### config.mk
export PLATFORM = asap7
export DESIGN_NAME = rst_seq
export DESIGN_NICKNAME = d
export VERILOG_FILES = /design/src/rtl/ks10_rst_pkg.sv /design/src/rtl/rst_sync2.sv /design/src/rtl/rst_seq.sv
export SDC_FILE = /design/constraint.sdc
export NUM_CORES = 1
export LEC_CHECK = 0
export BUFFER_PORTS_ARGS = -buffer_cell BUFx2_ASAP7_75t_R
export CORE_MARGIN = 1.2
export CORE_UTILIZATION = 45
export CORNER = BC
export CTS_BUF_LIST = BUFx4_ASAP7_75t_R BUFx8_ASAP7_75t_R
export DETAILED_ROUTE_END_ITERATION = 12
export PLACE_DENSITY = 0.63
export SLEW_MARGIN = 30
export SYNTH_ARGS = -nofsm -noshare
export SYNTH_HDL_FRONTEND = slang
export SYNTH_SLANG_ARGS = --single-unit
### constraint.sdc
# times in ps, capacitances in fF
create_clock -name clk -period 310 [get_ports clk]
set_clock_uncertainty 10 [all_clocks]
set_input_delay 46.5 -clock clk [delete_from_list [all_inputs] [get_ports clk]]
set_output_delay 46.5 -clock clk [all_outputs]
set_load 1 [all_outputs]
### src/rtl/ks10_rst_pkg.sv
// Shared constants and FSM state encoding for the KS10 reset sequencer.
package ks10_rst_pkg;

   typedef enum logic [1:0] {
      WAIT_LOCK = 2'd0,
      RELEASE   = 2'd1,
      RUN       = 2'd2,
      HOLD      = 2'd3
   } rst_state_t;

   localparam int DEF_STAGES    = 4;
   localparam int DEF_DELAY     = 16;
   localparam int DEF_LOCK_FILT = 8;
   localparam int DEF_WDOG      = 65536;

   function automatic int max3(input int a, input int b, input int c);
      int m;
      m = (a > b) ? a : b;
      return (m > c) ? m : c;
   endfunction

endpackage

### src/rtl/rst_sync2.sv
// Two-flop synchronizer for a single asynchronous level, cleared by rst.
module rst_sync2 (
   input  logic clk,
   input  logic rst,
   input  logic d,
   output logic q
);

   logic meta;

   always_ff @(posedge clk or posedge rst) begin
      if (rst) begin
         meta <= 1'b0;
         q    <= 1'b0;
      end else begin
         meta <= d;
         q    <= meta;
      end
   end

endmodule

### src/rtl/rst_seq.sv
// KS10 reset sequencer: filters PLL lock, then releases reset domains in order.
// Optional lock watchdog is built when RST_SEQ_WDOG_EN is defined.
module rst_seq
   import ks10_rst_pkg::*;
#(
   parameter int STAGES      = DEF_STAGES,
   parameter int DELAY       = DEF_DELAY,
   parameter int LOCK_FILT   = DEF_LOCK_FILT,
   parameter int WDOG_CYCLES = DEF_WDOG
) (
   input  logic              clk,
   input  logic              rst,
   input  logic              lock,
   input  logic              swrst,
   output logic [STAGES-1:0] rst_o,
   output logic              ready,
   output logic              wdog_err
);

   localparam int CW = $clog2(max3(DELAY, LOCK_FILT, WDOG_CYCLES)) + 1;
   localparam int KW = $clog2(STAGES + 1);

   rst_state_t        state, state_n;
   logic [CW-1:0]     cnt, cnt_n;
   logic [KW-1:0]     k, k_n;
   logic [STAGES-1:0] rst_o_n;
   logic              ready_n;
   logic              lock_s;

   rst_sync2 u_lock_sync (
      .clk (clk),
      .rst (rst),
      .d   (lock),
      .q   (lock_s)
   );

   always_ff @(posedge clk or posedge rst) begin
      if (rst) begin
         state <= WAIT_LOCK;
         cnt   <= '0;
         k     <= '0;
         rst_o <= '1;
         ready <= 1'b0;
      end else begin
         state <= state_n;
         cnt   <= cnt_n;
         k     <= k_n;
         rst_o <= rst_o_n;
         ready <= ready_n;
      end
   end

   always_comb begin
      state_n = state;
      cnt_n   = cnt;
      k_n     = k;
      rst_o_n = rst_o;
      ready_n = ready;

      // Lock loss outside WAIT_LOCK overrides everything, including swrst.
      if (state != WAIT_LOCK && !lock_s) begin
         state_n = WAIT_LOCK;
         cnt_n   = '0;
         k_n     = '0;
         rst_o_n = '1;
         ready_n = 1'b0;
      end else begin
         case (state)
            WAIT_LOCK: begin
               if (!lock_s) begin
                  cnt_n = '0;
               end else if (cnt == CW'(LOCK_FILT - 1)) begin
                  state_n = RELEASE;
                  cnt_n   = '0;
                  k_n     = '0;
               end else begin
                  cnt_n = cnt + 1'b1;
               end
            end
            RELEASE: begin
               if (cnt == CW'(DELAY - 1)) begin
                  cnt_n   = '0;
                  rst_o_n = rst_o & ~(STAGES'(1) << k);
                  k_n     = k + 1'b1;
                  if (k == KW'(STAGES - 1)) begin
                     state_n = RUN;
                     ready_n = 1'b1;
                  end
               end else begin
                  cnt_n = cnt + 1'b1;
               end
            end
            RUN: begin
               if (swrst) begin
                  state_n = HOLD;
                  cnt_n   = '0;
                  rst_o_n = '1;
                  ready_n = 1'b0;
               end
            end
            HOLD: begin
               if (cnt == CW'(DELAY - 1)) begin
                  state_n = WAIT_LOCK;
                  cnt_n   = '0;
               end else begin
                  cnt_n = cnt + 1'b1;
               end
            end
            default: begin
               state_n = WAIT_LOCK;
               cnt_n   = '0;
            end
         endcase
      end
   end

`ifdef RST_SEQ_WDOG_EN
   logic [CW-1:0] wcnt;

   // Counter parks at its terminal value so it can never wrap back to zero.
   always_ff @(posedge clk or posedge rst) begin
      if (rst) begin
         wcnt     <= '0;
         wdog_err <= 1'b0;
      end else if (state != WAIT_LOCK) begin
         wcnt <= '0;
      end else if (wcnt == CW'(WDOG_CYCLES - 1)) begin
         wdog_err <= 1'b1;
      end else begin
         wcnt <= wcnt + 1'b1;
      end
   end
`else
   assign wdog_err = 1'b0;
`endif

endmodule

Yosys cells after proc, flatten, opt, wreduce, memory -nomap -nowiden. Index checks and enable logic that the tools add are counted.

Input bits: 4. Flip-flop bits (word level): 29. Output and inout port bits: 6. Word-level logic and storage cells: 63.

Bitwise operators: 2. Multiplexer cells: 28. Eq/ne operators: 12. Add/subtract/negate cells: 2. Shift-type cells: 1. Reduce and logical (&&, ||, !) cells: 11.

Operator list (count): 17-bit two-way mux (5); 17-bit case mux with 3 select lines (1); 17-bit by 1-bit adder with 17-bit output (second input constant) (1); 17-bit by 3-bit == test with 1-bit output (second input constant) (1); 17-bit by 4-bit == test with 1-bit output (second input constant) (1); 3-bit != test (second input constant) (5); 2-bit two-way mux (7); 3-bit two-way mux (4); 4-bit two-way mux (3); 2-bit case mux with 4 select lines (1); 4-bit case mux with 2 select lines (1); 4-bit AND reduction (2); 3-bit case mux with 2 select lines (1); 6-bit AND reduction (1); 3-bit nonzero test (2); 4-bit bitwise AND (1); 2-bit == test (second input constant) (2); 1-bit two-way mux (4); 4-bit inverter (1); 1-bit by 3-bit left shift with 4-bit output (first input constant) (1); 3-bit by 1-bit adder with 3-bit output (second input constant) (1); 3-bit by 2-bit == test with 1-bit output (second input constant) (1); 3-bit by 2-bit != test with 1-bit output (second input constant) (1); 3-bit AND reduction (1); 7 further kinds (7).

Depth between registers and ports, before layout. Gate-level depths: netlist of the first run.

Depth after elaboration: 6. Mapped depth: 8. Depth with buffers taken out: 5.

Cells and area by module. From an unflattened synthesis of the first run, not the netlist that was laid out.

Cells, all modules: 170. Area, all modules: 24.742 sq um.

Modules (own cells, without submodules): rst_seq (times used 1, cells an instance 164, area an instance 23.722 sq um, seq. area each 10.235 sq um); rst_sync2 (times used 1, cells an instance 6, area an instance 1.021 sq um, seq. area each 0.758 sq um).

Worst setup path after synthesis of the first run. No wires, ideal clock.

Path type: flip-flop to flip-flop. Start: register cnt[0]. End: register cnt[13]. Cell stages (with the launch flop): 7. Clock period less this slack: 224.9 ps. Setup time: 15.5 ps. Buffers on the path: 1. Data arrival time: 199.4 ps. Setup slack: 85.1 ps. Data required time: 284.5 ps. Cell sequence: DFFASRHQNx1 > OR3x2 > OR5x1 > BUFx6f > OR2x2 > OR4x1 > AOI221x1.

Cells in the longest elaborated chain, start to end: 5. Elaborated cells between the ends (all ways): 8. Those cells by class: add/sub (1); eq/ne (2); mux (5).

Ends and longest elaborated chain: from (decl) (line rst_seq.sv:24) `logic [CW-1:0] cnt, cnt_n;`; from (signal assigned) (line rst_seq.sv:46) `cnt <= cnt_n;`; 17-bit by 1-bit adder with 17-bit output or 17-bit by 3-bit == test with 1-bit output (tied branches); 17-bit two-way mux (line rst_seq.sv:72) `end else if (cnt == CW'(LOCK_FILT - 1)) begin`; 17-bit two-way mux (line rst_seq.sv:70) `if (!lock_s) begin`; 17-bit case mux with 3 select lines * (line rst_seq.sv:68) `case (state)`; 17-bit two-way mux * (line rst_seq.sv:61) `if (state != WAIT_LOCK && !lock_s) begin`.

Every way passes the cells marked *; elsewhere a longest branch is shown, timed or not. A chain may end at the register's enable or synchronous reset.

Final worst setup path of the first run. Same ends and word-level chain as after synthesis.

==> results of run 1 <==
==> sequential cells by signal (all words and copies together), names as in the netlist <==
register / cells
k: 3
cnt: 17
rst_o: 4
u_lock_sync.meta: 1
ready: 1
state: 2
u_lock_sync.q: 1
==> cell families (layout without fill, tap and decap cells) <==
logic type	Yosys count	count (layout)	share of synthesized area
other cells	2	30	0.00318
buf+inv	38	44	0.0768
compound gates	54	54	0.230
flops	29	29	0.399
simple gates	79	79	0.285
xor+xnor	1	1	0.00583
==> area by class of cell <==
cell class | instances | area share
multi-input cells | 134 | 0.463
flip-flops and latches | 29 | 0.355
well taps | 56 | 0.0527
tie cells | 30 | 0.0424
inverters | 27 | 0.0381
clock buffers | 7 | 0.0254
repair buffers | 10 | 0.0240
==> stage by stage <==
stage          worst slack, ps  hold WS [ps]  area, µm²  total power, µW
2_1_floorplan             85.1          20.8       28.8              172
3_3_place_gp              68.8          21.8       30.1              179
3_5_place_dp              65.6          22.3       30.1              179
4_1_cts                   62.5          6.08       31.0              287
5_1_grt                   56.7          5.26       31.0              295
6_report                  61.3          7.04       31.0              285
==> Yosys cell counts <==
library cell and n:
NAND2x1 6, AO21x1 19, OAI21x1 6, OA21x2 7, BUFx6f 1, AOI21x1 4
OR3x4 4, AND3x1 6, AND3x2 1, NOR2x1 11, BUFx3 4, AND4x1 12
OAI22x1 2, OR2x2 4, AO31x2 1, OR3x2 1, DFFASRHQNx1 29, OA31x2 1
XNOR2x2 1, AOI221x1 1, AO32x1 1, NAND3x1 2, OR5x1 2, AND2x2 11
NOR3x1 3, OR4x1 5, INVx1 27, OR2x4 2, AOI22x1 9, AO22x1 1
BUFx2 6, OR3x1 9, AO21x2 1, AOI211x1 1, TIEHIx1 1, TIELOx1 1
==> power breakdown <==
group / total [µW] / internal, µW / switching [µW] / leakage (µW)
Clock: 108 / 60.5 / 47.1 / 0.000609
Combinational: 68.2 / 27.6 / 40.5 / 0.0122
Sequential: 109 / 99.0 / 9.96 / 0.00310
==> worst paths after layout <==
path / slack (ps) / endpoint / depth (start not counted)
setup / recovery: 61 / cnt[13] / 5
hold / removal: 7 / u_lock_sync.meta / 2
setup reg to reg: 61 / cnt[13] / 5
hold reg to reg: 22 / u_lock_sync.q / 1
max in group asynchronous: 203 / cnt[9] / 3
min in group asynchronous: 22 / u_lock_sync.meta / 2
==> layout by cell type, fill, tap and decap left out, types with 7 or more instances in the layout <==
| master | n |
|---|---|
| DFFASRHQNx1 | 29 |
| TIEHIx1 | 29 |
| INVx1 | 27 |
| AO21x1 | 19 |
| AND4x1 | 12 |
| AND2x2 | 11 |
| NOR2x1 | 11 |
| OR3x1 | 9 |
| AOI22x1 | 9 |
| BUFx2 | 9 |
| OA21x2 | 7 |
==> layer usage <==
metal / vias up / wire length, µm
M1: 744 / -
M2: 1055 / 195
M3: 92 / 207
M4: 11 / 41
M5: 0 / 11
M6: 0 / 0
M7: - / 0
==> reports/results.ini, run 1 <==
[min_path]
min_path_type = primary input to flip-flop
hold_start = lock

[floorplan]
die_x_um = 10.2
coreArea_um2 = 58.8
fp-row-count = 28
die_h_um = 10.2
io_pins = 10
start_util = 0.468
die_area_um2 = 104

[route]
vias = 1902
drt-vias-per-instance = 6.49
drt-pass1-iter-count = 4
ant_nets = 0
drc = 0
avgRoutedWirePerCell_um = 1.56
routed_wl_um = 456
drtIter0Drc = 39

[cells_and_area]
final_util = 0.527
nets = 241
filler_cell_count = 322
final-seq-area_um2 = 11.0
multiInputGateArea_um2 = 14.3
syn_to_final_growth_pct = 12.6
post_layout_nonfiller_instances = 293
drive_above_1_share = 0.215
antenna_cells = 0

[power]
ir_drop_uv = 2050
leakage_uw = 0.0159
power_density_mw_per_mm2 = 9190

[logic_synthesis]
syn_area_um2 = 27.5
ys_warn_count = 1
ys_types = 36
yosys.area.top_type = DFFASRHQNx1
avgSynthCellArea_um2 = 0.136
ys_ff_latch = 29
seq_area_frac_synth = 0.399
netlist_instances = 203
yosysTopAreaCellShare = 0.399
synth_top_cells_by_area = DFFASRHQNx1, AO21x1, AOI22x1

[clock_tree]
clock_sinks = 29
hold_buffers = 1
cts_buffers = 5
post-cts-setup-buffer-count = 0
cts_resized = 0
tritoncts = built
cts_root_buf = BUFx4
cts_buffer_depth = 2
clk_pin_slew_ps = 14
clock_latency_ps = 40
h-tree-depth = 2

[global_route]
grt_util_m4 = 0.0179
use_m2 = 0.144
grt-ovfl-total = 0
grt_pass1_wl_um = 750
grt_pass1_vias = 1600
grt.busiest_layer = M2
grt_max_degree = 20
grtUsagem3 = 0.0980
grt_use_total = 0.0570

[worst_setup_path]
crit_path_end_kind = flip-flop
critPathLaunchType = flip-flop
cp_max_fo = 9
path_class = flip-flop to flip-flop
critical_path.top_delay_family = simple AND/OR/NAND/NOR gates
startpoint = cnt[0]
slowest_stage = OR5x1
arrival_ps = 264
critPathMaxStageDelay_ps = 58
crit-reg2reg-launch = cnt[0]
cp.required_ps = 326
path_cells = OR3x2 > OR5x1 > OR2x2 > OR4x1 > AOI221x1
cp_num_buf_inv = 0

[timing]
worst_slew_margin_rel = 0.605
post-route-period-util = 0.802
worst_pin_slew_ps = 126
finalCriticalPeriod_ps = 249
setup_tns_ps = 0
max_freq_mhz = 4020
slew_viol_final = 0
hold_violations = 0
grt_setup_unrepaired = false
finalSetupViolations = 0

[placement]
place_inst = 285
place.gp.congestion = 0.555
dp_hpwl_um = 333
io_buffers = 8

[flow_run]
maxCapViolations = 0

[run_status]
status = complete, no violations

Power figures use the tool's default switching activity.
==> inputs of run 2 (changes only) <==
==> constraint.sdc (replaced) <==
# times in ps, capacitances in fF
create_clock -name clk -period 250 [get_ports clk]
set_clock_uncertainty 10 [all_clocks]
set_input_delay 37.5 -clock clk [delete_from_list [all_inputs] [get_ports clk]]
set_output_delay 37.5 -clock clk [all_outputs]
set_load 1 [all_outputs]
==> reports/results.ini, run 2 (synthesized netlist as in run 1, its figures left out) <==
[worst_setup_path]
path_cells = OR3x1 > OR5x1 > OR2x2 > OR4x1 > AOI221x1  ; was OR3x2 > OR5x1 > OR2x2 > OR4x1 > AOI221x1
critPathLaunchType = flip-flop  ; unchanged
cp.required_ps = 266  ; was 326 ps
crit_path_end_kind = flip-flop  ; unchanged
worstRegToRegCells = 5  ; unchanged
cp_max_fo = 7  ; was 9
reg2reg_to = cnt[13]  ; unchanged
path_class = flip-flop to flip-flop  ; unchanged
slowest_stage = DFFASRHQNx1  ; was OR5x1
critPathMaxStageDelay_ps = 51  ; was 58 ps
crit-reg2reg-launch = cnt[3]  ; was cnt[0]
r2r_slack_ps = 21  ; was 61 ps
arrival_ps = 245  ; was 264 ps

[cells_and_area]
nets = 257  ; was 241
final_util = 0.551  ; was 0.527
antenna_cells = 0  ; unchanged
top_regs = cnt x17, rst_o x4, k x3  ; unchanged
largest_reg_flops = 17  ; unchanged
syn_to_final_growth_pct = 17.7  ; was 12.6%
drive_above_1_share = 0.268  ; was 0.215
largest_register = cnt  ; unchanged
mostFrequentLayoutCells = DFFASRHQNx1, TIEHIx1, INVx1  ; unchanged
filler_cell_count = 348  ; was 322
post_layout_nonfiller_instances = 310  ; was 293

[route]
avgRoutedWirePerCell_um = 1.55  ; was 1.56 µm
ant_nets = 0  ; unchanged
routed_wl_um = 481  ; was 456 µm
drt-vias-per-instance = 6.43  ; was 6.49
vias = 1994  ; was 1902
drtIter0Drc = 25  ; was 39
drt-pass1-iter-count = 4  ; unchanged
drc = 0  ; unchanged

[global_route]
grt_pass1_vias = 1776  ; was 1600
grt_pass1_wl_um = 813  ; was 750 µm
grt_use_total = 0.0620  ; was 0.0570
grt-ovfl-total = 0  ; unchanged
grt_max_degree = 18  ; was 20

[power]
clkPwrFrac = 0.374  ; was 0.378
netSwitchingFraction = 0.340  ; was 0.343
switching_power_uw = 122  ; was 97.5 µW
leakage_uw = 0.0180  ; was 0.0159 µW
ir_drop_uv = 2890  ; was 2050 µV
internal-power_uw = 237  ; was 187 µW
pwr-share-comb = 0.255  ; was 0.239
power_density_mw_per_mm2 = 11100  ; was 9190 mW/mm²
p_seq_frac = 0.371  ; was 0.383

[placement]
place.gp.congestion = 0.574  ; was 0.555
dp_slack_ps = 24.1  ; was 65.6 ps
dp_hpwl_um = 369  ; was 333 µm
place_inst = 300  ; was 285
io_buffers = 8  ; unchanged

[floorplan]
start_util = 0.468  ; unchanged
fp-row-count = 28  ; unchanged
io_pins = 10  ; unchanged
die_area_um2 = 104  ; unchanged
coreArea_um2 = 58.8  ; unchanged
die_h_um = 10.2  ; unchanged
die_x_um = 10.2  ; unchanged

[min_path]
min_path_type = primary input to flip-flop  ; unchanged
hold_end = u_lock_sync.meta  ; unchanged
hold_start = lock  ; unchanged
min_path_cells = 3  ; was 2

[timing]
post-route-period-util = 0.914  ; was 0.802
finalCriticalPeriod_ps = 229  ; was 249 ps
finalSetupViolations = 0  ; unchanged
setup_tns_ps = 0  ; unchanged
grt_setup_unrepaired = false  ; unchanged
worst_pin_slew_ps = 114  ; was 126 ps
hold_violations = 0  ; unchanged
max_freq_mhz = 4380  ; was 4020 MHz
worst_slew_margin_rel = 0.643  ; was 0.605
fin_ws_ps = 21.5  ; was 61.3 ps
slew_viol_final = 0  ; unchanged

[clock_tree]
clock_sinks = 29  ; unchanged
tritoncts = built  ; unchanged
cts_resized = 0  ; unchanged
h-tree-depth = 2  ; unchanged
clock_latency_ps = 40  ; about the same
hold_buffers = 2  ; was 1
cts_buffers = 5  ; unchanged
cts_buffer_depth = 2  ; unchanged
cts_root_buf = BUFx4  ; unchanged
post-cts-setup-buffer-count = 0  ; unchanged
clk_pin_slew_ps = 13  ; was 14 ps

[run_status]
status = complete, no violations  ; unchanged

[flow_run]
maxCapViolations = 0  ; unchanged

run 2: worst max path at each step:
| stage | to | from | depth (start not counted) |
|---|---|---|---|
| floorplan | cnt[13] | cnt[0] | 6 |
| global placement | cnt[13] | cnt[3] | 5 |
| detailed placement | cnt[13] | cnt[3] | 5 |
| CTS | cnt[13] | cnt[3] | 5 |
| global route | cnt[13] | cnt[3] | 5 |
| finish | cnt[13] | cnt[3] | 5 |
run 2: per-stage QoR:
stage / hold WS (ps) / area [µm²] / total power [µW]
final: 10.2 / 32.4 / 359
after detailed placement: 21.5 / 31.4 / 227
after CTS: 9.07 / 32.4 / 362
after global routing: 7.98 / 32.4 / 373
after floorplan: 17.5 / 28.8 / 214
after global placement: 21.4 / 31.4 / 227
run 2: worst max-delay path: cells and delay by family (launching register included):
family	cells	cell delay, ps
flops	1	51
compound gates	1	13
simple gates	4	139
run 2: per-layer routing:
metal,vias to the layer above,wire length (µm),GRT usage
M1,777,-,-
M2,1142,206,0.144
M3,65,234,0.117
M4,10,28,0.0203
M5,0,11,0.0215
M6,0,0,0
M7,-,0,0
run 2: area by class of cell:
| cell class | count | area, µm² | area share |
|---|---|---|---|
| Multi-Input combinational cell | 134 | 14.3 | 0.442 |
| Tie cell | 30 | 1.31 | 0.0405 |
| Timing Repair Buffer | 26 | 2.13 | 0.0657 |
| Tap cell | 56 | 1.63 | 0.0504 |
| Clock buffer | 8 | 0.816 | 0.0252 |
| Inverter | 27 | 1.18 | 0.0365 |
| Sequential cell | 29 | 11.0 | 0.339 |
run 2: power groups by stage:
stage | clock, µW | combinational, µW | sequential [µW]
after floorplan | 0 | 84.4 | 129
after global placement | 0 | 90.8 | 136
after detailed placement | 0 | 91.2 | 136
after CTS | 136 | 92.0 | 133
after global routing | 142 | 97.0 | 134
final | 134 | 91.7 | 133
==> inputs of run 3 (changes only) <==
--- a/config.mk
+++ b/config.mk
@@ -6,10 +6,9 @@
 export NUM_CORES = 1
 export LEC_CHECK = 0
 export BUFFER_PORTS_ARGS = -buffer_cell BUFx2_ASAP7_75t_R
-export CORE_MARGIN = 1.2
+export CORE_MARGIN = 1
 export CORE_UTILIZATION = 45
 export CORNER = BC
-export CTS_BUF_LIST = BUFx4_ASAP7_75t_R BUFx8_ASAP7_75t_R
 export DETAILED_ROUTE_END_ITERATION = 12
 export PLACE_DENSITY = 0.63
 export SLEW_MARGIN = 30
==> reports/results.ini, run 3 (synthesized netlist as in run 1, its figures left out) <==
[cells_and_area]
mostFrequentLayoutCells = DFFASRHQNx1, TIEHIx1, INVx1  ; unchanged
largest_reg_flops = 17  ; unchanged
antenna_cells = 0  ; unchanged
top_regs = cnt x17, rst_o x4, k x3  ; unchanged
nets = 256  ; was 257
largest_register = cnt  ; unchanged
drive_above_1_share = 0.265  ; was 0.268
syn_to_final_growth_pct = 17.7  ; unchanged
filler_cell_count = 324  ; was 348

[timing]
hold_violations = 0  ; unchanged
setup_tns_ps = 0  ; unchanged
finalCriticalPeriod_ps = 232  ; was 229 ps
hold_ws_ps = 11.5  ; was 10.2 ps
post-route-period-util = 0.929  ; was 0.914
grt_setup_unrepaired = false  ; unchanged
finalSetupViolations = 0  ; unchanged
slew_viol_final = 0  ; unchanged
max_freq_mhz = 4310  ; was 4380 MHz
worst_slew_margin_rel = 0.655  ; was 0.643
worst_pin_slew_ps = 110  ; was 114 ps

[clock_tree]
post-cts-setup-buffer-count = 0  ; unchanged
h-tree-depth = 2  ; unchanged
clk_pin_slew_ps = 23  ; was 13 ps
cts_root_buf = BUFx2  ; was BUFx4
clock_sinks = 29  ; unchanged
clock_latency_ps = 37  ; was 40 ps
cts_buffer_depth = 2  ; unchanged
cts_buffers = 5  ; unchanged
tritoncts = built  ; unchanged
cts_resized = 0  ; unchanged

[placement]
io_buffers = 8  ; unchanged
dp_hpwl_um = 368  ; was 369 µm
place.gp.congestion = 0.553  ; was 0.574

[global_route]
grtUsagem3 = 0.117  ; about the same
grt_use_total = 0.0641  ; was 0.0620
grt_pass1_vias = 1766  ; was 1776
grt-ovfl-total = 0  ; unchanged
use_m2 = 0.158  ; was 0.144
grt_util_m4 = 0.0187  ; was 0.0203
grt.busiest_layer = M2  ; unchanged
grt_pass1_wl_um = 810  ; was 813 µm
grt_max_degree = 17  ; was 18

[worst_setup_path]
critical_path.top_delay_family = simple AND/OR/NAND/NOR gates  ; unchanged
r2r_slack_ps = 18  ; was 21 ps
path_class = flip-flop to flip-flop  ; unchanged
reg2reg_to = cnt[13]  ; unchanged
cp.required_ps = 262  ; was 266 ps
slowest_stage = DFFASRHQNx1  ; unchanged
crit-reg2reg-launch = cnt[5]  ; was cnt[3]
critPathMaxStageDelay_ps = 54  ; was 51 ps
arrival_ps = 244  ; was 245 ps
worstRegToRegCells = 5  ; unchanged
cp_num_buf_inv = 0  ; unchanged
crit_path_end_kind = flip-flop  ; unchanged
cp_max_fo = 7  ; unchanged
critPathLaunchType = flip-flop  ; unchanged
path_cells = OR3x1 > OR5x1 > OR2x2 > OR4x1 > AOI221x1  ; unchanged
cp.depth = 5  ; unchanged

[min_path]
min_path_type = primary input to async pin  ; was primary input to flip-flop

[route]
ant_nets = 0  ; unchanged
drtIter0Drc = 24  ; was 25
vias = 1984  ; was 1994
drc = 0  ; unchanged
avgRoutedWirePerCell_um = 1.55  ; about the same
routed_wl_um = 480  ; was 481 µm
drt-vias-per-instance = 6.42  ; was 6.43
drt-pass1-iter-count = 3  ; was 4

[run_status]
status = complete, no violations  ; unchanged

[floorplan]
start_util = 0.468  ; unchanged
die_h_um = 9.82  ; was 10.2 µm
fp-row-count = 28  ; unchanged
io_pins = 10  ; unchanged
coreArea_um2 = 58.8  ; unchanged
die_area_um2 = 96.5  ; was 104 µm²
die_x_um = 9.82  ; was 10.2 µm

[power]
ir_drop_uv = 2780  ; was 2890 µV
power_density_mw_per_mm2 = 11400  ; was 11100 mW/mm²
leakage_uw = 0.0180  ; about the same

[flow_run]
maxCapViolations = 0  ; unchanged

-- run 3: cell count changes in the layout (fill, tap and decap cells not counted) --
cell	before	now
BUFx4	8	0
BUFx2	10	16
BUFx12	0	2
BUFx3	16	15
-- run 3: through the flow --
stage | instance area (µm²) | power, µW | setup WS, ps | instances | utilization
6_report | 32.4 | 368 | 17.8 | 309 | 0.551
5_1_grt | 32.4 | 380 | 12.5 | 309 | 0.551
2_1_floorplan | 28.8 | 214 | 25.1 | 231 | -
4_1_cts | 32.4 | 370 | 18.9 | 309 | 0.551
3_5_place_dp | 31.3 | 224 | 23.2 | 299 | 0.533
3_3_place_gp | 31.3 | 223 | 26.6 | 299 | 0.533
-- run 3: area by class of cell --
class,count,area (µm²),share of cell area
well taps,56,1.63,0.0504
clock buffers,8,0.904,0.0279
inverters,27,1.18,0.0365
multi-input cells,134,14.3,0.442
flip-flops and latches,29,11.0,0.339
tie cells,30,1.31,0.0405
repair buffers,25,2.04,0.0630
-- run 3: routing by layer --
layer,share of wire,vias to the layer above,wire length [µm]
M1,-,775,-
M2,0.42,1106,203
M3,0.48,91,228
M4,0.077,12,37
M5,0.023,0,11
M6,0,0,0
M7,0,-,0
-- run 3: worst register-to-register path, delay by kind of cell, from the launching register on --
family	cells	stage delay [ps]
AOI/OAI and AO/OA	1	13
and+or+nand+nor	4	140
DFF	1	54
-- run 3: where the power goes --
| group | switching [µW] | leakage (µW) | total, µW | internal [µW] |
|---|---|---|---|---|
| Clock | 61.5 | 0.000718 | 147 | 85.5 |
| Combinational | 51.4 | 0.0142 | 86.9 | 35.5 |
| Sequential | 11.7 | 0.00310 | 134 | 122 |
-- run 3: worst max path at each step --
stage / end / slack (ps) / from
6_report: cnt[13] / 18 / cnt[5]
5_1_grt: cnt[13] / 12 / cnt[3]
4_1_cts: cnt[13] / 19 / cnt[3]
3_5_place_dp: cnt[13] / 23 / cnt[3]
3_3_place_gp: cnt[12] / 27 / cnt[3]
2_1_floorplan: cnt[13] / 25 / cnt[0]
-- run 3: what timing repair did --
action                     in CTS  in global routing
hold buffers                    2                  0
setup endpoints to repair       0                  0
hold endpoints to repair        1                  0
